**src/rtl/cntl_mc.sv**
```systemverilog
// ============================================================================
// Module   : cntl_mc
// Purpose  : Multi-cycle RV32I control unit. A FETCH/DECODE/EXEC/MEM/WB state
//            register drives combinational datapath controls decoded from the
//            current state, the instruction word and the latched branch result.
// Option   : CNTL_MC_ILLEGAL_HALT_EN - unknown opcodes lock the unit in HALT
//            (all outputs 0) until reset; otherwise they retire as a NOP.
// Revision : 1.0 - initial release
// ============================================================================
`default_nettype none

module cntl_mc (
  input  logic        clk,
  input  logic        rst,
  input  logic [31:0] inst,
  input  logic        bcond,
  output logic        sz_ex_sel,
  output logic [1:0]  sz_ex_mode,
  output logic        mem_sz_ex_sel,
  output logic [19:0] imm,
  output logic        mem_sel,
  output logic [1:0]  mem_size,
  output logic        pc_update,
  output logic        load_ir,
  output logic        load_mdr,
  output logic        mem_wr_en,
  output logic        reg_file_wr_en,
  output logic        wr_reg_mux_sel,
  output logic        op1_sel,
  output logic [1:0]  op2_sel,
  output logic [1:0]  alu_demux,
  output logic [4:0]  alu_ctrl
);

  typedef enum logic [2:0] {
    S_FETCH  = 3'd0,
    S_DECODE = 3'd1,
    S_EXEC   = 3'd2,
    S_MEM    = 3'd3,
    S_WB     = 3'd4,
    S_HALT   = 3'd5
  } state_t;

  localparam logic [6:0] OPC_LUI    = 7'b0110111;
  localparam logic [6:0] OPC_AUIPC  = 7'b0010111;
  localparam logic [6:0] OPC_JAL    = 7'b1101111;
  localparam logic [6:0] OPC_JALR   = 7'b1100111;
  localparam logic [6:0] OPC_BRANCH = 7'b1100011;
  localparam logic [6:0] OPC_LOAD   = 7'b0000011;
  localparam logic [6:0] OPC_STORE  = 7'b0100011;
  localparam logic [6:0] OPC_OPIMM  = 7'b0010011;
  localparam logic [6:0] OPC_OP     = 7'b0110011;
  localparam logic [6:0] OPC_FENCE  = 7'b0001111;
  localparam logic [6:0] OPC_SYSTEM = 7'b1110011;

  localparam logic [4:0] ALU_ADD      = 5'd0;
  localparam logic [4:0] ALU_SUB      = 5'd1;
  localparam logic [4:0] ALU_SLL      = 5'd2;
  localparam logic [4:0] ALU_SLT      = 5'd3;
  localparam logic [4:0] ALU_SLTU     = 5'd4;
  localparam logic [4:0] ALU_XOR      = 5'd5;
  localparam logic [4:0] ALU_SRL      = 5'd6;
  localparam logic [4:0] ALU_SRA      = 5'd7;
  localparam logic [4:0] ALU_OR       = 5'd8;
  localparam logic [4:0] ALU_AND      = 5'd9;
  localparam logic [4:0] ALU_BEQ      = 5'd10;
  localparam logic [4:0] ALU_BNE      = 5'd11;
  localparam logic [4:0] ALU_BLT      = 5'd12;
  localparam logic [4:0] ALU_BGE      = 5'd13;
  localparam logic [4:0] ALU_BLTU     = 5'd14;
  localparam logic [4:0] ALU_BGEU     = 5'd15;
  localparam logic [4:0] ALU_PASS_B   = 5'd16;
  localparam logic [4:0] ALU_JALR_ADD = 5'd17;

  localparam logic [1:0] OP2_RS2  = 2'b00;
  localparam logic [1:0] OP2_IMM  = 2'b01;
  localparam logic [1:0] OP2_FOUR = 2'b10;

  localparam logic [1:0] DST_ALUOUT = 2'b00;
  localparam logic [1:0] DST_PC     = 2'b01;
  localparam logic [1:0] DST_NONE   = 2'b10;

  localparam logic [1:0] IMM_IS = 2'b00;
  localparam logic [1:0] IMM_B  = 2'b01;
  localparam logic [1:0] IMM_U  = 2'b10;
  localparam logic [1:0] IMM_J  = 2'b11;

  localparam logic [1:0] SZ_WORD = 2'b10;

  state_t      state;
  logic        bcond_q;

  logic [6:0]  opcode;
  logic [2:0]  funct3;
  logic        is_lui, is_auipc, is_jal, is_jalr, is_branch;
  logic        is_load, is_store, is_opimm, is_op, is_fence, is_system;
  logic        is_known, writes_rd;
  logic [4:0]  alu_fn, br_fn;
  logic        imm_sign;
  logic [1:0]  imm_mode;
  logic [19:0] imm_raw;

  assign opcode    = inst[6:0];
  assign funct3    = inst[14:12];
  assign is_lui    = (opcode == OPC_LUI);
  assign is_auipc  = (opcode == OPC_AUIPC);
  assign is_jal    = (opcode == OPC_JAL);
  assign is_jalr   = (opcode == OPC_JALR);
  assign is_branch = (opcode == OPC_BRANCH);
  assign is_load   = (opcode == OPC_LOAD);
  assign is_store  = (opcode == OPC_STORE);
  assign is_opimm  = (opcode == OPC_OPIMM);
  assign is_op     = (opcode == OPC_OP);
  assign is_fence  = (opcode == OPC_FENCE);
  assign is_system = (opcode == OPC_SYSTEM);
  assign is_known  = is_lui | is_auipc | is_jal | is_jalr | is_branch | is_load |
                     is_store | is_opimm | is_op | is_fence | is_system;
  assign writes_rd = is_op | is_opimm | is_load | is_lui | is_auipc | is_jal | is_jalr;

  // Arithmetic/logic and branch-compare operation selection from funct3/funct7
  always_comb begin
    alu_fn = ALU_ADD;
    br_fn  = ALU_BEQ;
    case (funct3)
      3'b000:  alu_fn = (is_op && inst[30]) ? ALU_SUB : ALU_ADD;
      3'b001:  alu_fn = ALU_SLL;
      3'b010:  alu_fn = ALU_SLT;
      3'b011:  alu_fn = ALU_SLTU;
      3'b100:  alu_fn = ALU_XOR;
      3'b101:  alu_fn = inst[30] ? ALU_SRA : ALU_SRL;
      3'b110:  alu_fn = ALU_OR;
      default: alu_fn = ALU_AND;
    endcase
    case (funct3)
      3'b001:  br_fn = ALU_BNE;
      3'b100:  br_fn = ALU_BLT;
      3'b101:  br_fn = ALU_BGE;
      3'b110:  br_fn = ALU_BLTU;
      3'b111:  br_fn = ALU_BGEU;
      default: br_fn = ALU_BEQ;
    endcase
  end

  // Immediate extraction; the extender rebuilds the full value from format + mode
  always_comb begin
    imm_raw  = '0;
    imm_mode = IMM_IS;
    imm_sign = 1'b1;
    if (is_lui || is_auipc) begin
      imm_raw  = inst[31:12];
      imm_mode = IMM_U;
      imm_sign = 1'b0;
    end else if (is_jal) begin
      imm_raw  = {inst[31], inst[19:12], inst[20], inst[30:21]};
      imm_mode = IMM_J;
    end else if (is_branch) begin
      imm_raw  = {8'h00, inst[31], inst[7], inst[30:25], inst[11:8]};
      imm_mode = IMM_B;
    end else if (is_store) begin
      imm_raw  = {8'h00, inst[31:25], inst[11:7]};
    end else if (is_load || is_jalr || is_opimm) begin
      imm_raw  = {8'h00, inst[31:20]};
    end
  end

  // State sequencing and branch-outcome capture
  always_ff @(posedge clk or negedge rst) begin
    if (!rst) begin
      state   <= S_FETCH;
      bcond_q <= 1'b0;
    end else begin
      case (state)
        S_FETCH:  state <= S_DECODE;
        S_DECODE: begin
          if (is_fence || is_system) begin
            state <= S_WB;
          end else if (!is_known) begin
`ifdef CNTL_MC_ILLEGAL_HALT_EN
            state <= S_HALT;
`else
            state <= S_WB;
`endif
          end else begin
            state <= S_EXEC;
          end
        end
        S_EXEC: begin
          if (is_branch) bcond_q <= bcond;
          state <= (is_load || is_store) ? S_MEM : S_WB;
        end
        S_MEM:    state <= is_load ? S_WB : S_FETCH;
        S_WB:     state <= S_FETCH;
        S_HALT:   state <= S_HALT;
        default:  state <= S_FETCH;
      endcase
    end
  end

  // Datapath controls; reset low or HALT forces every output to zero
  always_comb begin
    sz_ex_sel      = 1'b0;
    sz_ex_mode     = 2'b00;
    mem_sz_ex_sel  = 1'b0;
    imm            = '0;
    mem_sel        = 1'b0;
    mem_size       = 2'b00;
    pc_update      = 1'b0;
    load_ir        = 1'b0;
    load_mdr       = 1'b0;
    mem_wr_en      = 1'b0;
    reg_file_wr_en = 1'b0;
    wr_reg_mux_sel = 1'b0;
    op1_sel        = 1'b0;
    op2_sel        = OP2_RS2;
    alu_demux      = DST_ALUOUT;
    alu_ctrl       = ALU_ADD;
    if (rst && (state != S_HALT)) begin
      sz_ex_sel  = imm_sign;
      sz_ex_mode = imm_mode;
      imm        = imm_raw;
      case (state)
        S_FETCH: begin
          mem_size = SZ_WORD;
          load_ir  = 1'b1;
        end
        S_EXEC: begin
          if (is_op) begin
            alu_ctrl = alu_fn;
          end else if (is_opimm) begin
            op2_sel  = OP2_IMM;
            alu_ctrl = alu_fn;
          end else if (is_load || is_store) begin
            op2_sel  = OP2_IMM;
          end else if (is_lui) begin
            op2_sel  = OP2_IMM;
            alu_ctrl = ALU_PASS_B;
          end else if (is_auipc) begin
            op1_sel  = 1'b1;
            op2_sel  = OP2_IMM;
          end else if (is_jal || is_jalr) begin
            // Link value PC+4 parked in ALUOut for the WB register write
            op1_sel  = 1'b1;
            op2_sel  = OP2_FOUR;
          end else if (is_branch) begin
            alu_demux = DST_NONE;
            alu_ctrl  = br_fn;
          end
        end
        S_MEM: begin
          mem_sel  = 1'b1;
          mem_size = funct3[1:0];
          if (is_store) begin
            // Stores retire here, so the PC advance shares the memory cycle
            mem_wr_en = 1'b1;
            pc_update = 1'b1;
            alu_demux = DST_PC;
            op1_sel   = 1'b1;
            op2_sel   = OP2_FOUR;
          end else begin
            load_mdr      = 1'b1;
            mem_sz_ex_sel = ~funct3[2];
          end
        end
        S_WB: begin
          pc_update = 1'b1;
          alu_demux = DST_PC;
          op1_sel   = 1'b1;
          op2_sel   = OP2_FOUR;
          if (is_jal || (is_branch && bcond_q)) begin
            op2_sel = OP2_IMM;
          end else if (is_jalr) begin
            op1_sel  = 1'b0;
            op2_sel  = OP2_IMM;
            alu_ctrl = ALU_JALR_ADD;
          end
          reg_file_wr_en = writes_rd;
          wr_reg_mux_sel = is_load;
        end
        default: ;
      endcase
    end
  end

endmodule

`default_nettype wire

```
**config.mk**
```make
export PLATFORM = asap7
export DESIGN_NAME = cntl_mc
export DESIGN_NICKNAME = d
export VERILOG_FILES = /design/src/rtl/cntl_mc.sv
export SDC_FILE = /design/constraint.sdc
export NUM_CORES = 1
export LEC_CHECK = 0
export BUFFER_PORTS_ARGS = -buffer_cell BUFx2_ASAP7_75t_R
export CELL_PAD_IN_SITES_DETAIL_PLACEMENT = 1
export CELL_PAD_IN_SITES_GLOBAL_PLACEMENT = 1
export CORE_ASPECT_RATIO = 1.5
export CORE_MARGIN = 2
export CORE_UTILIZATION = 37
export CORNER = BC
export CTS_CLUSTER_DIAMETER = 5
export CTS_CLUSTER_SIZE = 30
export DETAILED_ROUTE_END_ITERATION = 7
export GPL_ROUTABILITY_DRIVEN = 0
export PLACE_DENSITY = 0.95
export SYNTH_ARGS = -nofsm -noshare
export SYNTH_HDL_FRONTEND = slang
export SYNTH_SLANG_ARGS = --single-unit
```
**constraint.sdc**
```tcl
# times in ps, capacitances in fF
create_clock -name clk -period 520 [get_ports clk]
set_clock_uncertainty 20 [all_clocks]
set_input_delay 104 -clock clk [delete_from_list [all_inputs] [get_ports clk]]
set_output_delay 104 -clock clk [all_outputs]
set_load 2 [all_outputs]
```
**asap7_excerpts/config.mk**
```make
# Some lines of asap7/config.mk
# The design's config.mk overrides what is set with ?=.
export DONT_USE_CELLS          = *x1p*_ASAP7* *xp*_ASAP7*
export DONT_USE_CELLS          += SDF* ICG*
export IO_PLACER_H             ?= M4
export IO_PLACER_V             ?= M5
export PLACE_DENSITY ?= 0.60
export MIN_ROUTING_LAYER       ?= M2
export MIN_CLK_ROUTING_LAYER   ?= M4
export MAX_ROUTING_LAYER       ?= M7
```
**asap7_excerpts/tech.lef**
```lef
# Some lines of asap7/lef/asap7_tech_1x_201209.lef
LAYER M2
  TYPE ROUTING ;
  DIRECTION HORIZONTAL ;
  WIDTH 0.018 ;
  PITCH 0.045 0.036 ;
END M2
LAYER M3
  TYPE ROUTING ;
  DIRECTION VERTICAL ;
  PITCH 0.036 ;
  WIDTH 0.018 ;
END M3
LAYER M4
  TYPE ROUTING ;
  DIRECTION HORIZONTAL ;
  PITCH 0.048 ;
  WIDTH 0.024 ;
END M4
LAYER M5
  TYPE ROUTING ;
  DIRECTION VERTICAL ;
  PITCH 0.048 ;
  WIDTH 0.024 ;
END M5
LAYER M6
  TYPE ROUTING ;
  DIRECTION HORIZONTAL ;
  PITCH 0.064 ;
  WIDTH 0.032 ;
END M6
LAYER M7
  TYPE ROUTING ;
  DIRECTION VERTICAL ;
  PITCH 0.064 ;
  WIDTH 0.032 ;
  TYPE ROUTING ;
  DIRECTION VERTICAL ;
END M7
# Some lines of asap7/lef/asap7sc7p5t_28_R_1x_220121a.lef
SITE asap7sc7p5t
  CLASS CORE ;
  SIZE 0.054 BY 0.270 ;
END asap7sc7p5t
```
**asap7_excerpts/setRC.tcl**
```tcl
# Some lines of asap7/setRC.tcl
# Resistance in kohm and capacitance in fF, per um of wire. Final timing uses extracted values instead.
set_layer_rc -layer M2 -resistance 4.62311E-02 -capacitance 1.84542E-01
set_layer_rc -layer M3 -resistance 3.63251E-02 -capacitance 1.53955E-01
set_layer_rc -layer M4 -resistance 2.03083E-02 -capacitance 1.89434E-01
set_layer_rc -layer M5 -resistance 1.93005E-02 -capacitance 1.71593E-01
set_layer_rc -layer M6 -resistance 1.18619E-02 -capacitance 1.76146E-01
set_layer_rc -layer M7 -resistance 1.25311E-02 -capacitance 1.47030E-01
set_wire_rc -signal -resistance 3.23151E-02 -capacitance 1.73323E-01
set_wire_rc -clock -resistance 5.13971E-02 -capacitance 1.44549E-01
```
**asap7_excerpts/cells.lib**
```liberty
/* Parts of the Liberty data used for synthesis and timing (excerpt, values as in the source). It
   holds, for a selection of cell families, the type with the most total area after synthesis of run
   1. It also covers part of the worst setup path after layout of run 1. Delay tables are given for
   some arcs of that path. Of an arc's conditions, only those that set its delay on the path are
   kept. The other tables are samples, cut to their first index points. Units and nominal
   conditions, the same in each file, are given once. Other cells, attributes and tables are
   omitted. */
/* asap7/lib/NLDM/asap7sc7p5t_AO_RVT_FF_nldm_211120.lib.gz */
library (asap7sc7p5t_AO_RVT_FF_nldm_211120) {
  delay_model : table_lookup;
  capacitive_load_unit (1,ff);
  leakage_power_unit : "1pW";
  time_unit : "1ps";
  voltage_unit : "1V";
  nom_temperature : 0;
  nom_voltage : 0.77;
  operating_conditions (PVT_0P77V_0C) {
    process : 1;
    temperature : 0;
    voltage : 0.77;
  }
  lu_table_template (delay_template_7x7_x1) {
    variable_1 : input_net_transition;
    variable_2 : total_output_net_capacitance;
  }
  cell (AO222x2_ASAP7_75t_R) {
    area : 0.17496;
    leakage_power () {
      value : 140.366;
    }
    pin (Y) {
      direction : output;
      function : "(A1 * A2) + (B1 * B2) + (C1 * C2)";
      timing () {
        related_pin : "C1";
        timing_sense : positive_unate;
        timing_type : combinational;
        when : "(A1 * !A2 * B1 * !B2 * C2)";
        cell_rise (delay_template_7x7_x1) {
          index_1 ("5, 10, 20, 40, 80, 160, 320");
          index_2 ("1.44, 2.88, 5.76, 11.52, 23.04, 46.08, 92.16");
          values ( \
            "18.0194, 20.8712, 25.6004, 33.8777, 49.3864, 79.8463, 140.597", \
            "19.4221, 22.4279, 27.095, 35.2881, 50.7883, 81.2547, 142.003", \
            "22.3882, 25.2192, 29.9595, 38.2321, 53.7528, 84.2241, 144.977", \
            "26.8748, 29.7744, 34.6226, 42.9814, 58.4871, 88.9603, 149.749", \
            "32.6184, 35.662, 40.559, 49.0192, 64.7893, 95.3982, 156.081", \
            "39.7545, 43.0855, 48.2546, 56.8604, 72.6356, 103.148, 164.349", \
            "47.7259, 51.5514, 57.2934, 66.3043, 82.1843, 112.653, 173.276" \
          );
        }
      }
    }
    pin (A1) {
      direction : input;
      capacitance : 0.612009;
    }
    pin (A2) {
      direction : input;
      capacitance : 0.577875;
    }
    pin (B1) {
      direction : input;
      capacitance : 0.608173;
    }
    pin (B2) {
      direction : input;
      capacitance : 0.561761;
    }
    pin (C1) {
      direction : input;
      capacitance : 0.652363;
    }
    pin (C2) {
      direction : input;
      capacitance : 0.609353;
    }
  }
}
/* asap7/lib/NLDM/asap7sc7p5t_INVBUF_RVT_FF_nldm_220122.lib.gz */
library (asap7sc7p5t_INVBUF_RVT_FF_nldm_211120) {
  lu_table_template (delay_template_7x7_x1) {
    variable_1 : input_net_transition;
    variable_2 : total_output_net_capacitance;
  }
  cell (BUFx2_ASAP7_75t_R) {
    area : 0.0729;
    leakage_power () {
      value : 86.9786;
    }
    pin (Y) {
      direction : output;
      function : "A";
      timing () {
        related_pin : "A";
        timing_sense : positive_unate;
        timing_type : combinational;
        cell_rise (delay_template_7x7_x1) {
          index_1 ("5, 10, 20, 40, 80, 160, 320");
          index_2 ("1.44, 2.88, 5.76, 11.52, 23.04, 46.08, 92.16");
          values ( \
            "12.833, 15.1458, 19.2469, 27.0069, 42.2618, 72.6543, 133.354", \
            "14.375, 16.6819, 20.7855, 28.5441, 43.7948, 74.1835, 134.892", \
            "17.1077, 19.4002, 23.4934, 31.2509, 46.5124, 76.8973, 137.61", \
            "20.8177, 23.184, 27.2907, 35.1222, 50.3904, 80.7705, 141.482", \
            "25.6039, 28.1015, 32.3042, 40.0777, 55.4388, 85.8452, 146.558", \
            "31.6728, 34.398, 38.8072, 46.5747, 61.8341, 92.0182, 152.527", \
            "38.4882, 41.6179, 46.4592, 54.3858, 69.8277, 100.137, 160.306" \
          );
        }
      }
    }
    pin (A) {
      direction : input;
      capacitance : 0.577042;
    }
  }
}
/* asap7/lib/NLDM/asap7sc7p5t_OA_RVT_FF_nldm_211120.lib.gz */
library (asap7sc7p5t_OA_RVT_FF_nldm_211120) {
  cell (OA21x2_ASAP7_75t_R) {
    area : 0.10206;
    leakage_power () {
      value : 118.393;
    }
    pin (Y) {
      direction : output;
      function : "(A1 * B) + (A2 * B)";
    }
    pin (A1) {
      direction : input;
      capacitance : 0.618357;
    }
    pin (A2) {
      direction : input;
      capacitance : 0.64849;
    }
    pin (B) {
      direction : input;
      capacitance : 0.636321;
    }
  }
}
/* asap7/lib/NLDM/asap7sc7p5t_SIMPLE_RVT_FF_nldm_211120.lib.gz */
library (asap7sc7p5t_SIMPLE_RVT_FF_nldm_250407) {
  lu_table_template (delay_template_7x7) {
    variable_1 : input_net_transition;
    variable_2 : total_output_net_capacitance;
  }
  power_lut_template (power_template_7x7) {
    variable_1 : input_transition_time;
    variable_2 : total_output_net_capacitance;
  }
  cell (AND2x2_ASAP7_75t_R) {
    area : 0.08748;
    cell_leakage_power : 91.3895;
    leakage_power () {
      value : 91.3895;
    }
    pin (Y) {
      direction : output;
      function : "(A * B)";
      internal_power () {
        related_pin : "B";
        rise_power (power_template_7x7) {
          index_1 ("5, 10");
          index_2 ("1.44, 2.88");
          values ( \
            "0.577474, 0.596758", \
            "0.568742, 0.585598" \
          );
        }
      }
    }
    pin (A) {
      direction : input;
      capacitance : 0.565527;
    }
    pin (B) {
      direction : input;
      capacitance : 0.577011;
    }
  }
  cell (AND2x4_ASAP7_75t_R) {
    area : 0.1458;
    pin (Y) {
      direction : output;
      function : "(A * B)";
      timing () {
        related_pin : "B";
        timing_sense : positive_unate;
        timing_type : combinational;
        cell_rise (delay_template_7x7) {
          index_1 ("5, 10, 20, 40, 80, 160, 320");
          index_2 ("2.88, 5.76, 11.52, 23.04, 46.08, 92.16, 184.32");
          values ( \
            "14.0492, 16.5452, 20.8609, 28.7808, 44.1583, 74.7182, 135.736", \
            "15.5063, 17.9984, 22.314, 30.2444, 45.6274, 76.1916, 137.231", \
            "18.0845, 20.5913, 24.9055, 32.8447, 48.2361, 78.8027, 139.829", \
            "21.4356, 23.9774, 28.3677, 36.4382, 51.8432, 82.4045, 143.436", \
            "25.8018, 28.368, 32.7724, 40.7737, 56.2754, 86.9663, 148", \
            "31.0228, 33.8, 38.2879, 46.2863, 61.7711, 92.3017, 153.415", \
            "36.722, 39.8837, 44.7788, 52.8986, 68.2832, 98.8478, 159.849" \
          );
        }
      }
    }
    pin (A) {
      direction : input;
      capacitance : 1.12829;
    }
    pin (B) {
      direction : input;
      capacitance : 1.0873;
    }
  }
}
/* asap7/lib/NLDM/asap7sc7p5t_SEQ_RVT_FF_nldm_220123.lib */
library (asap7sc7p5t_SEQ_RVT_FF_nldm_220123) {
  cell (DFFASRHQNx1_ASAP7_75t_R) {
    area : 0.37908;
    leakage_power () {
      value : 190.671;
    }
    pin (QN) {
      direction : output;
      function : "IQN";
    }
    pin (CLK) {
      direction : input;
      capacitance : 0.503152;
    }
    pin (D) {
      direction : input;
      capacitance : 0.623429;
    }
    pin (RESETN) {
      direction : input;
      capacitance : 0.802909;
    }
    pin (SETN) {
      direction : input;
      capacitance : 1.16446;
    }
    ff (IQN,IQNN) {
      clear : "!SETN";
      clocked_on : "CLK";
      next_state : "!D";
      preset : "!RESETN";
    }
  }
}
```
### Word level (Yosys, flattened, before mapping)

Index checks and enable logic that the tools add are counted.

| storage, ports and cells | value |
|---|---|
| register bits after elaboration | 4 |
| memory bits (writable) | 0 |
| bits of input ports | 35 |
| memories | 0 |
| latch bits | 0 |
| memory bits (read-only) | 0 |

| operators by class | value |
|---|---|
| reductions and logical operators | 13 |
| $mul | 0 |
| divide/modulo/power cells | 0 |
| equality and inequality tests | 24 |
| add/subtract/negate cells | 0 |
| bitwise logic cells | 17 |
| mux-type cells | 84 |
| shifts and indexed selects | 0 |
| magnitude comparators | 0 |

Operators by type and width:

| cell | count |
|---|---|
| $mux W20 | 3 |
| $mux W5 | 10 |
| $mux W2 | 22 |
| $mux W12 | 3 |
| $mux W1 | 33 |
| $pmux W3 S5 | 2 |
| $eq A7 B7 Y1 const B | 4 |
| $pmux W4 S7 | 1 |
| $eq A7 B6 Y1 const B | 3 |
| $eq A3 B3 Y1 const B | 6 |
| $or A1 B1 Y1 | 16 |
| $eq A7 B5 Y1 const B | 2 |
| $eq A3 B2 Y1 const B | 4 |
| $mux W3 | 4 |
| $pmux W2 S3 | 2 |
| $pmux W5 S2 | 1 |
| $eq A7 B2 Y1 const B | 1 |
| $eq A7 B4 Y1 const B | 1 |
| $logic_or A1 B1 Y1 | 7 |
| $eq A3 B1 Y1 const B | 2 |
| $logic_not A3 Y1 | 2 |
| $pmux W2 S2 | 1 |
| $logic_and A1 B1 Y1 | 3 |
| $ne A3 B3 Y1 const B | 1 |
| 4 further kinds | 4 |

### Logic depth before layout (Yosys ltp)

Gate-level depths: netlist of run 1.

| logic depth | value |
|---|---|
| depth in word-level cells | 14 |
| depth in mapped cells | 8 |
| depth with buffers taken out | 6 |

### Least setup slack after synthesis of run 1

No wires, ideal clock.

| timing path | value |
|---|---|
| path kind | in2out |
| start point | in inst[5] |
| end point | out imm[11] |
| cell stages on the path | 7 |
| data arrival time | 239.6 ps |
| slack | 156.4 ps |
| required time | 396.0 ps |
| cells stage by stage | BUFx6f AND4x2 AND3x4 BUFx12f NOR2x2 OA211x2 OA21x2 |

| on the way | value |
|---|---|
| longest elaborated chain between the ends | 9 |

RTL lines:

| item | line | RTL |
|---|---|---|
| start, declared | 15 | `input logic [31:0] inst,` |
| $eq A7 B2 Y1 or $eq A7 B7 Y1 (tied branches) | 110, 108 |  |
| $logic_or A1 B1 Y1 (2 in a row) | 161 | `end else if (is_load \|\| is_jalr \|\| is_opimm) begin` |
| $mux W12 | 161 |  |
| $mux W12 | 159 | `end else if (is_store) begin` |
| $mux W12 | 156 | `end else if (is_branch) begin` |
| $mux W20 | 153 | `end else if (is_jal) begin` |
| $mux W20 (*) | 149 | `if (is_lui \|\| is_auipc) begin` |
| $mux W20 (*) | 217 | `if (rst && (state != S_HALT)) begin` |
| end, declared | 20 | `output logic [19:0] imm,` |

Mark *: on every way between the ends. The rest lies on a longest branch, timed or not.

### Worst setup path in the final report of run 1

| timing path | value |
|---|---|
| start point | in inst[0] |
| end point | out imm[1] |

The elaborated chain is that of the path after synthesis.

### Cells and area after synthesis of run 1, for the excerpt's cell types

Cells by type:

| cell type | count | area (um^2) |
|---|---|---|
| AND2x2 | 20 | 1.750 |
| AO222x2 | 9 | 1.575 |
| DFFASRHQNx1 | 4 | 1.516 |
| AND2x4 | 10 | 1.458 |
| OA21x2 | 10 | 1.021 |
| BUFx2 | 10 | 0.729 |
| types not in the excerpt (27) | 110 | 11.285 |
| total | 173 | 19.333 |

### Worst setup path after layout of run 1, arc by arc

Loads are pin plus wire capacitance. Wire resistance can move a delay away from a plain table lookup.

| launch | value |
|---|---|
| path kind | in2out |
| input arrival | 104.0 ps |

Arc by arc:

| cell type | pins | edges | input wire delay (ps) | slew at the input (ps) | load (fF) | cell delay (ps) |
|---|---|---|---|---|---|---|
| BUFx2 | A->Y | rise->rise | 0.0 | 0.2 | 3.05 | 13.8 |
| AND2x4 | B->Y | rise->rise | 0.2 | 12.3 | 5.23 | 18.0 |
| AND2x4 | B->Y | rise->rise | 0.4 | 12.1 | 1.40 | 14.8 |
| AND4x2 | D->Y | rise->rise | 0.1 | 6.2 | 18.07 | 51.6 |
| AO222x2 | C1->Y | rise->rise | 3.3 | 65.7 | 0.71 | 29.0 |
| AO221x1 | C->Y | rise->rise | 0.1 | 9.0 | 1.15 | 16.1 |
| AND2x4 | B->Y | rise->rise | 0.1 | 12.3 | 0.70 | 14.2 |
| BUFx2 | A->Y | rise->rise | 0.1 | 6.6 | 2.41 | 14.7 |

| end of the path | value |
|---|---|
| data arrival time | 280.7 ps |
| required time | 396.0 ps |
| slack | 115.3 ps |

==> results of run 1 <==
metal layers:
layer | vias up | routed length (microns) | track usage, %
M7 | - | 0 | 0
M2 | 1151 | 253 | 12.7
M6 | 0 | 0 | 0
M3 | 151 | 365 | 14.3
M1 | 807 | - | -
M4 | 38 | 63 | 2.12
M5 | 0 | 35 | 2.26
sequential cells by signal (all words and copies together), names as in the netlist:
register	count
bcond_q	1
state	3
final cells by class:
class / count / area (sq um)
Timing Repair Buffer: 77 / 5.61
Tap cell: 64 / 1.87
Sequential cell: 4 / 1.52
Clock buffer: 3 / 0.219
Inverter: 13 / 0.598
Fill cell: 422 / 24.6
Tie cell: 4 / 0.175
Multi-Input combinational cell: 141 / 15.8
report_power, final:
group / leakage, nW / internal (W) / switching [W]
Clock: 0.130 / 0.00000758 / 0.00000466
Sequential: 0.459 / 0.00000815 / 0
Combinational: 17.4 / 0.00000877 / 0.0000115
Total: 17.9 / 0.0000245 / 0.0000162
through the flow:
stage | total power (W) | hold WS [ps] | utilization [%] | cells
after floorplan | 0.0000194 | 26.4 | - | 176
after global placement | 0.0000281 | 30.3 | 50.7 | 303
after detailed placement | 0.0000284 | 30.9 | 50.7 | 303
after CTS | 0.0000406 | 31.3 | 51.1 | 306
after global routing | 0.0000426 | 33.2 | 51.1 | 306
final | 0.0000407 | 31.5 | 51.1 | 306
worst max-delay path by stage:
stage                     slack [ps]       to  cells after the start
final                            115   imm[1]                      8
after global routing             110   imm[1]                      7
after CTS                        117   imm[1]                      8
after detailed placement         117   imm[1]                      8
after global placement           119   imm[3]                      8
after floorplan                  156  imm[11]                      7
tightest hold or removal path: stages (launching register included):
cell         delay [ps]
DFFASRHQNx1          37
INVx1                 9
AO21x1               16
layout by cell type (no fill, tap or decap), types with 4 or more instances in the layout:
cell         instances
AND2x4              10
AND2x2              20
TIEHIx1              4
AO221x1              4
AO222x2              9
OA21x2              10
AND4x1               7
OA211x2              4
AO32x1               5
AO22x1              11
INVx1               12
AND4x2               5
AO21x1              15
OR3x1                4
DFFASRHQNx1          4
NOR2x1               4
AND3x1              14
BUFx2               80
cell families after synthesis:
kind of cell	Yosys count	synth area share (%)
other cells	1	0.226
simple gates	79	42.5
compound gates	62	39.1
flops	4	7.84
buf+inv	27	10.3
==> results by group, run 1 <==
Synthesis
  – Area leader, netlist: AND2x2
  – Mapped Avg Cell Area: between 0.1 and 0.15 sq um
  – Count of cell types in the netlist: 33
  – Ys async rst share: 100%
  – Commonest cells in the netlist: AND2x2 (20), AO21x1 (15), AND3x1 (14), INVx1 (12), AO22x1 (11)
  – Synth warnings: 1
  – Seq/Total Area, Yosys: around 7.8%
  – Top_reg_cell synth: DFFASRHQNx1
  – Synth Cell Area: 19.3 sq um
  – Most common cell in the synthesized netlist: AND2x2
  – Post-synthesis cell count: 173
  – Synth top area share: 9.05%
  – Top cells by area, synth: AND2x2 (9.0%), AO222x2 (8.1%), DFFASRHQNx1 (7.8%)
  – Yosys reg bits: 4

Die
  – Total die area: between 100 and 150 sq um
  – Initial Utilization: a little under two fifths
  – Die H: 12.9 microns
  – Boundary Pins: 78
  – Row count: 32
  – Die X: 9.90 microns
  – Core area: 50.4 sq um

Run status
  – Outcome: finished clean

Critical path
  – Family with the most delay on the worst path: simple AND/OR/NAND/NOR gates
  – CP dominant cell by count: AND2x4
  – Slowest stage cell on the critical path: AND4x2
  – Crit start category: input pin
  – Critical path arrival: ~280 ps
  – R2R cell count: 4
  – Maximum fanout along the worst path: 24
  – Worst setup EP type: output port
  – Reg2Reg Setup Slack: 333 ps
  – Critical Setup Path Class: in2out
  – Critical Path, Cell by Cell: BUFx2 > AND2x4 > AND2x4 > AND4x2 > AO222x2 > AO221x1 > AND2x4 > BUFx2
  – R2r startpoint: state[1]$_DFF_PN0_
  – Crit-path max cell delay: 52 ps
  – Worst path bufs/invs: 2
  – Setup crit start: inst[0]
  – Worst Path Required: 396 ps
  – Reg2reg end: bcond_q$_DFFE_PN0P_

Place
  – Post-placement cell area: 25.5 sq um
  – Dpl hpwl: 611 microns
  – Buffers on Ports: 77
  – Post-Place Setup Slack: 117 ps

Finish
  – Nets: ~280
  – Area delta synth->final: 33.3%
  – Final instance area: 25.8 sq um
  – Antenna diodes: 0
  – Share of layout cells above drive strength 1: 61.6%

STA
  – Worst-Margin Slew: 76.1 ps
  – Time the worst path needs with I/O delays and setup: slightly above 400 ps
  – Fin Setup TNS: 0 ps
  – Smallest setup slack after layout: 115 ps
  – Max-slew violation count: 0
  – Max-Slew Margin vs Limit: 76.2%
  – RSZ-0062 raised after global routing: no
  – Period utilisation layout: between 70 and 80%
  – Setup violations, final: 0
  – Fmax: approximately 2.5 GHz
  – Fin. Hold Viols: 0

Clock network
  – # resized after CTS: 0
  – H-Tree Depth: 1
  – Clock buffer depth: 2
  – Num Clock Sinks: 4
  – Hold Buf Count CTS: 0
  – Setup Fix Bufs, Post-CTS: 0
  – CTS buffer count: 3
  – Root Driver: BUFx2
  – CTS tree: done
  – Clock-pin slew on the worst setup and hold paths: a little under 7 ps
  – Clock Latency Late Sink: around 25 ps

Pwr
  – PwrDens: 1580 mW/mm^2
  – Static leakage: 17.9 nW
  – Maximum VDD drop: 0.400 mV

Route
  – # DRC: 0
  – Final wirelength: around 720 microns
  – WL per Instance: ~2.3 microns
  – Vias per inst: 7.02
  – ANT nets after route: 0
  – Via count: 2147
  – DRT iter0 DRCs: 66
  – First drt pass iteration count: 4

Worst hold path
  – Worst hold path class: reg2reg
  – Worst hold path endpoint: bcond_q$_DFFE_PN0P_
  – Hold path depth: 2
  – Worst hold path startpoint: bcond_q$_DFFE_PN0P_

Flow run
  – Max Cap Violations: 0

Global routing
  – Tot GR Track Use: 6.51%
  – Largest net degree at the start of global routing: 26
  – Global route overflow: 0
  – Vias in the first global route: roughly 2000
  – First-pass GRT wire length: about 1100 microns
Note: power is estimated with default switching activity, not from simulation.
==> run 2: changes to the inputs <==
--- a/config.mk
+++ b/config.mk
@@ -10,13 +10,13 @@
 export CELL_PAD_IN_SITES_GLOBAL_PLACEMENT = 1
 export CORE_ASPECT_RATIO = 1.5
 export CORE_MARGIN = 2
-export CORE_UTILIZATION = 37
+export CORE_UTILIZATION = 31
 export CORNER = BC
 export CTS_CLUSTER_DIAMETER = 5
 export CTS_CLUSTER_SIZE = 30
 export DETAILED_ROUTE_END_ITERATION = 7
 export GPL_ROUTABILITY_DRIVEN = 0
-export PLACE_DENSITY = 0.95
+export PLACE_DENSITY = 0.91
 export SYNTH_ARGS = -nofsm -noshare
 export SYNTH_HDL_FRONTEND = slang
 export SYNTH_SLANG_ARGS = --single-unit
==> constraint.sdc (replaced) <==
# times in ps, capacitances in fF
create_clock -name clk -period 340 [get_ports clk]
set_clock_uncertainty 20 [all_clocks]
set_input_delay 68 -clock clk [delete_from_list [all_inputs] [get_ports clk]]
set_output_delay 68 -clock clk [all_outputs]
set_load 2 [all_outputs]
==> results by group, run 2 (synthesized netlist as in run 1, its figures left out) <==
Run status
  – Outcome: finished clean (unchanged)

Clock network
  – CTS buffer count: 3 (unchanged)
  – Clock buffer depth: 2 (unchanged)
  – Setup Fix Bufs, Post-CTS: 0 (unchanged)
  – Hold Buf Count CTS: 0 (unchanged)
  – CTS tree: done (unchanged)
  – Root Driver: BUFx2 (unchanged)
  – Clock-pin slew on the worst setup and hold paths: 8 ps (was 7 ps)
  – # resized after CTS: 0 (unchanged)
  – Num Clock Sinks: 4 (unchanged)
  – Clock Latency Late Sink: 26 ps (was 25 ps)
  – H-Tree Depth: 1 (unchanged)

Finish
  – Antenna diodes: 0 (unchanged)
  – Number of flip-flops in the largest register: 3 (unchanged)
  – Largest registers: state: 3 flops, bcond_q: 1 flops (unchanged)
  – Final Core Density: 43.7% (was 51.1%)
  – Most frequent cells in the layout: BUFx2 (80), AND2x2 (20), AO21x1 (15), AND3x1 (14), INVx1 (12) (unchanged)
  – Nets: 283 (was 279)
  – Final instance area: 26.3 sq um (was 25.8 sq um)
  – Largest Register: state (unchanged)
  – Area delta synth->final: 36.0% (was 33.3%)
  – Share of layout cells above drive strength 1: 62.2% (was 61.6%)
  – Most common cell after layout, fill and taps aside: BUFx2 (unchanged)

Critical path
  – Critical Setup Path Class: in2out (unchanged)
  – Worst setup EP type: output port (unchanged)
  – Crit start category: input pin (unchanged)
  – Maximum fanout along the worst path: 13 (was 24)
  – Worst Path Required: 252 ps (was 396 ps)
  – Critical path arrival: 238 ps (was 281 ps)
  – Reg2Reg Setup Slack: 154 ps (was 333 ps)

Route
  – WL per Instance: 2.27 microns (was 2.35 microns)
  – Via count: 2128 (was 2147)
  – ANT nets after route: 0 (unchanged)
  – Final wirelength: 718 microns (unchanged)
  – Vias per inst: 6.73 (was 7.02)
  – First drt pass iteration count: 4 (unchanged)
  – DRT iter0 DRCs: 47 (was 66)
  – # DRC: 0 (unchanged)

STA
  – Fmax: 3.06 GHz
  – Fin. Hold Viols: 0 (unchanged)
  – Worst-Margin Slew: 55.7 ps (was 76.1 ps)
  – Time the worst path needs with I/O delays and setup: 326 ps
  – Fin Setup TNS: 0 ps (unchanged)
  – Smallest setup slack after layout: 13.6 ps (was 115 ps)
  – RSZ-0062 raised after global routing: no (unchanged)
  – Period utilisation layout: 96.0%
  – Setup violations, final: 0 (unchanged)
  – Max-Slew Margin vs Limit: 82.6% (was 76.2%)
  – Max-slew violation count: 0 (unchanged)

Die
  – Total die area: 143 sq um (was 127 sq um)
  – Die H: 13.7 microns (was 12.9 microns)
  – Row count: 35 (was 32)
  – Die X: 10.4 microns (was 9.90 microns)
  – Boundary Pins: 78 (unchanged)
  – Initial Utilization: 32.1% (was 38.4%)
  – Core area: 60.2 sq um (was 50.4 sq um)

Worst hold path
  – Worst hold path class: in2async (was reg2reg)

Global routing
  – First-pass GRT wire length: 1090 microns (was 1080 microns)
  – Tot GR Track Use: 5.91% (was 6.51%)
  – Global route overflow: 0 (unchanged)
  – Vias in the first global route: 2108 (was 2004)
  – Largest net degree at the start of global routing: 16 (was 26)

Flow run
  – Max Cap Violations: 0 (unchanged)

Pwr
  – PwrDens: 2420 mW/mm^2 (was 1580 mW/mm^2)
  – Pwr Total: 0.0000637 W (was 0.0000407 W)
  – Static leakage: 18.3 nW (was 17.9 nW)
  – Maximum VDD drop: 0.464 mV (was 0.400 mV)

Place
  – Post-placement cell area: 26.1 sq um (was 25.5 sq um)
  – Dpl hpwl: 627 microns (was 611 microns)
  – Post-Place Setup Slack: 14.0 ps (was 117 ps)
  – Buffers on Ports: 77 (unchanged)
## run 2: cell count changes in the layout (fill, tap and decap cells not counted)
| cell | previous run | this run |
|---|---|---|
| BUFx3 | 0 | 4 |
## run 2: routing by layer
layer / GRT usage (%) / wire length (microns) / vias up
M3: 13.9 / 372 / 159
M1: - / - / 815
M4: 1.54 / 62 / 44
M2: 10.2 / 222 / 1110
M6: 0 / 0 / 0
M5: 2.94 / 59 / 0
M7: 0 / 0 / -
## run 2: power breakdown
| part | total, W | internal [W] | leakage, nW | switching (W) |
|---|---|---|---|---|
| Sequential | 0.0000125 | 0.0000125 | 0.459 | 0 |
| Clock | 0.0000193 | 0.0000116 | 0.130 | 0.00000773 |
| Combinational | 0.0000319 | 0.0000140 | 17.7 | 0.0000178 |
## run 2: area by class of cell
cell class / count / area, sq um
sequential: 4 / 1.52
tap: 70 / 2.04
fill: 468 / 33.9
tie: 4 / 0.175
multi-input combinational: 141 / 15.8
timing repair buffer: 81 / 5.96
clock buffer: 3 / 0.219
inverter: 13 / 0.598
## run 2: critical path, stage by stage
cell	delay [ps]
BUFx2	14
AND2x4	18
AND2x4	15
AND4x2	43
BUFx3	26
AO222x2	22
AND2x4	13
BUFx2	14
## run 2: path summary, 6_finish.rpt
path,depth (start not counted),to,from
setup / recovery,8,imm[9],inst[0]
hold / removal,1,state[2]$_DFF_PN0_,rst
setup reg to reg,4,bcond_q$_DFFE_PN0P_,state[1]$_DFF_PN0_
hold reg to reg,2,bcond_q$_DFFE_PN0P_,bcond_q$_DFFE_PN0P_
max in group asynchronous,1,state[1]$_DFF_PN0_,rst
min in group clk,2,bcond_q$_DFFE_PN0P_,bcond_q$_DFFE_PN0P_
## run 2: metrics by stage
stage	hold WS, ps	std cells
after floorplan	26.4	176
after global placement	30.4	313
after detailed placement	30.5	313
after CTS	23.2	316
after global routing	23.4	316
final	23.4	316
==> run 3: changes to the inputs <==
--- a/config.mk
+++ b/config.mk
@@ -12,11 +12,12 @@
 export CORE_MARGIN = 2
 export CORE_UTILIZATION = 31
 export CORNER = BC
-export CTS_CLUSTER_DIAMETER = 5
+export CTS_CLUSTER_DIAMETER = 30
 export CTS_CLUSTER_SIZE = 30
 export DETAILED_ROUTE_END_ITERATION = 7
 export GPL_ROUTABILITY_DRIVEN = 0
 export PLACE_DENSITY = 0.91
+export RECOVER_POWER = 100
 export SYNTH_ARGS = -nofsm -noshare
 export SYNTH_HDL_FRONTEND = slang
 export SYNTH_SLANG_ARGS = --single-unit
==> results by group, run 3 (synthesized netlist as in run 1, its figures left out) <==
Run status
  – Outcome: finished clean (unchanged)

Place
  – Dpl hpwl: 627 microns (unchanged)
  – Post-Place Setup Slack: 14.0 ps (unchanged)
  – Buffers on Ports: 77 (unchanged)

Finish
  – Largest Register: state (unchanged)
  – Most frequent cells in the layout: BUFx2 (82), AND2x2 (21), AO21x1 (15), AND3x1 (14), INVx1 (12) (was BUFx2 (80), AND2x2 (20), AO21x1 (15), AND3x1 (14), INVx1 (12))
  – Share of layout cells above drive strength 1: 61.8% (was 62.2%)
  – Antenna diodes: 0 (unchanged)
  – Most common cell after layout, fill and taps aside: BUFx2 (unchanged)
  – Nets: 283 (unchanged)
  – Number of flip-flops in the largest register: 3 (unchanged)
  – Area delta synth->final: 35.4% (was 36.0%)
  – Largest registers: state: 3 flops, bcond_q: 1 flops (unchanged)

Clock network
  – # resized after CTS: 0 (unchanged)
  – Num Clock Sinks: 4 (unchanged)
  – Clock-pin slew on the worst setup and hold paths: 8 ps (about the same)
  – CTS tree: done (unchanged)
  – Clock Latency Late Sink: 26 ps (about the same)
  – Root Driver: BUFx2 (unchanged)
  – CTS buffer count: 3 (unchanged)
  – H-Tree Depth: 1 (unchanged)
  – Hold Buf Count CTS: 0 (unchanged)
  – Clock buffer depth: 2 (unchanged)
  – Setup Fix Bufs, Post-CTS: 0 (unchanged)

Critical path
  – Reg2Reg Setup Slack: 155 ps (was 154 ps)
  – Critical Path, Cell by Cell: BUFx2 > NAND2x1 > NOR2x2 > AND2x2 > AO222x2 > AO221x1 > AND2x4 > BUFx2 (was BUFx2 > AND2x4 > AND2x4 > AND4x2 > BUFx3 > AO222x2 > AND2x4 > BUFx2)
  – Reg2reg end: bcond_q$_DFFE_PN0P_ (unchanged)
  – Critical Setup Path Class: in2out (unchanged)
  – Maximum fanout along the worst path: 11 (was 13)
  – Slowest stage cell on the critical path: AO222x2 (was AND4x2)
  – Crit start category: input pin (unchanged)
  – CP dominant cell by count: BUFx2 (was AND2x4)
  – Crit-path max cell delay: 33 ps (was 43 ps)
  – Worst setup EP type: output port (unchanged)
  – R2r startpoint: state[1]$_DFF_PN0_ (unchanged)
  – Worst Path Required: 252 ps (about the same)
  – R2R cell count: 4 (unchanged)
  – Critical path arrival: 241 ps (was 238 ps)

Route
  – Wl on M2: 229 microns (was 222 microns)
  – Via count: 2126 (was 2128)
  – DRT iter0 DRCs: 41 (was 47)
  – WL M4: 58 microns (was 62 microns)
  – # DRC: 0 (unchanged)
  – First drt pass iteration count: 2 (was 4)
  – ANT nets after route: 0 (unchanged)
  – Vias per inst: 6.73 (about the same)
  – Final wirelength: 720 microns (was 718 microns)
  – DR WL M3: 375 microns (was 372 microns)
  – WL per Instance: 2.28 microns (was 2.27 microns)

Global routing
  – Tot GR Track Use: 5.91% (unchanged)
  – First-pass GRT wire length: 1090 microns (unchanged)
  – Vias in the first global route: 2108 (unchanged)
  – Global route overflow: 0 (unchanged)
  – Largest net degree at the start of global routing: 16 (unchanged)

STA
  – Time the worst path needs with I/O delays and setup: 329 ps (was 326 ps)
  – Setup violations, final: 0 (unchanged)
  – Period utilisation layout: 96.6% (was 96.0%)
  – Fmax: 3.04 GHz (was 3.06 GHz)
  – Worst-Margin Slew: 54.7 ps (was 55.7 ps)
  – Max-Slew Margin vs Limit: 82.9% (was 82.6%)
  – RSZ-0062 raised after global routing: no (unchanged)
  – Fin Setup TNS: 0 ps (unchanged)
  – Max-slew violation count: 0 (unchanged)
  – Smallest setup slack after layout: 11.4 ps (was 13.6 ps)
  – Fin. Hold Viols: 0 (unchanged)

Worst hold path
  – Worst hold path class: in2async (unchanged)

Pwr
  – Maximum VDD drop: 0.464 mV (about the same)
  – Static leakage: 18.1 nW (was 18.3 nW)
  – Pwr Total: 0.0000634 W (was 0.0000637 W)
  – PwrDens: 2420 mW/mm^2 (about the same)

Flow run
  – Max Cap Violations: 0 (unchanged)

Die
  – Die H: 13.7 microns (unchanged)
  – Total die area: 143 sq um (unchanged)
  – Initial Utilization: 32.1% (unchanged)
  – Core area: 60.2 sq um (unchanged)
  – Boundary Pins: 78 (unchanged)
  – Die X: 10.4 microns (unchanged)
  – Row count: 35 (unchanged)
## run 3: cell types whose count changed in the layout (fill, tap and decap cells not counted)
cell    before  now
AND4x1       7    8
BUFx3        4    2
AND2x4      10    9
AND4x2       5    4
AND2x2      20   21
BUFx2       80   82
## run 3: final cells by class
cell class,instances,area [sq um]
fillers,471,34.0
multi-input cells,141,15.7
repair buffers,81,5.93
well taps,70,2.04
flip-flops and latches,4,1.52
inverters,13,0.598
clock buffers,3,0.219
tie cells,4,0.175
## run 3: worst max-delay path: cells and delay by family
family | cells | cell delay [ps]
simple gates | 4 | 83
compound gates | 2 | 57
buf+inv | 2 | 29
## run 3: how the worst max path moves through the flow
| stage | start | end | depth (start not counted) |
|---|---|---|---|
| 2_1_floorplan | inst[5] | imm[11] | 7 |
| 3_3_place_gp | inst[0] | imm[8] | 8 |
| 3_5_place_dp | inst[0] | imm[7] | 8 |
| 4_1_cts | inst[0] | imm[7] | 8 |
| 5_1_grt | inst[1] | imm[9] | 8 |
| 6_report | inst[1] | imm[2] | 8 |
## run 3: power breakdown
| part | leakage, nW | internal, W | switching (W) |
|---|---|---|---|
| sequential | 0.459 | 0.0000125 | 0 |
| combinational | 17.5 | 0.0000139 | 0.0000178 |
| clock | 0.130 | 0.0000116 | 0.00000763 |
## run 3: through the flow
step	std cells	instance area, sq um	util [%]	hold WS (ps)
floorplan	176	19.5	-	26.4
CTS	316	26.3	43.7	23.2
finish	316	26.2	43.5	23.8
global placement	313	26.1	43.3	30.4
detailed placement	313	26.1	43.3	30.5
global route	316	26.2	43.5	23.4
## run 3: per-layer routing
metal / vias to the layer above / global-route usage (%) / part of all wire, %
M1: 815 / - / -
M2: 1130 / 10.2 / 32
M3: 141 / 13.9 / 52
M4: 40 / 1.54 / 8.1
M5: 0 / 2.94 / 7.8
M6: 0 / 0 / 0
M7: - / 0 / 0
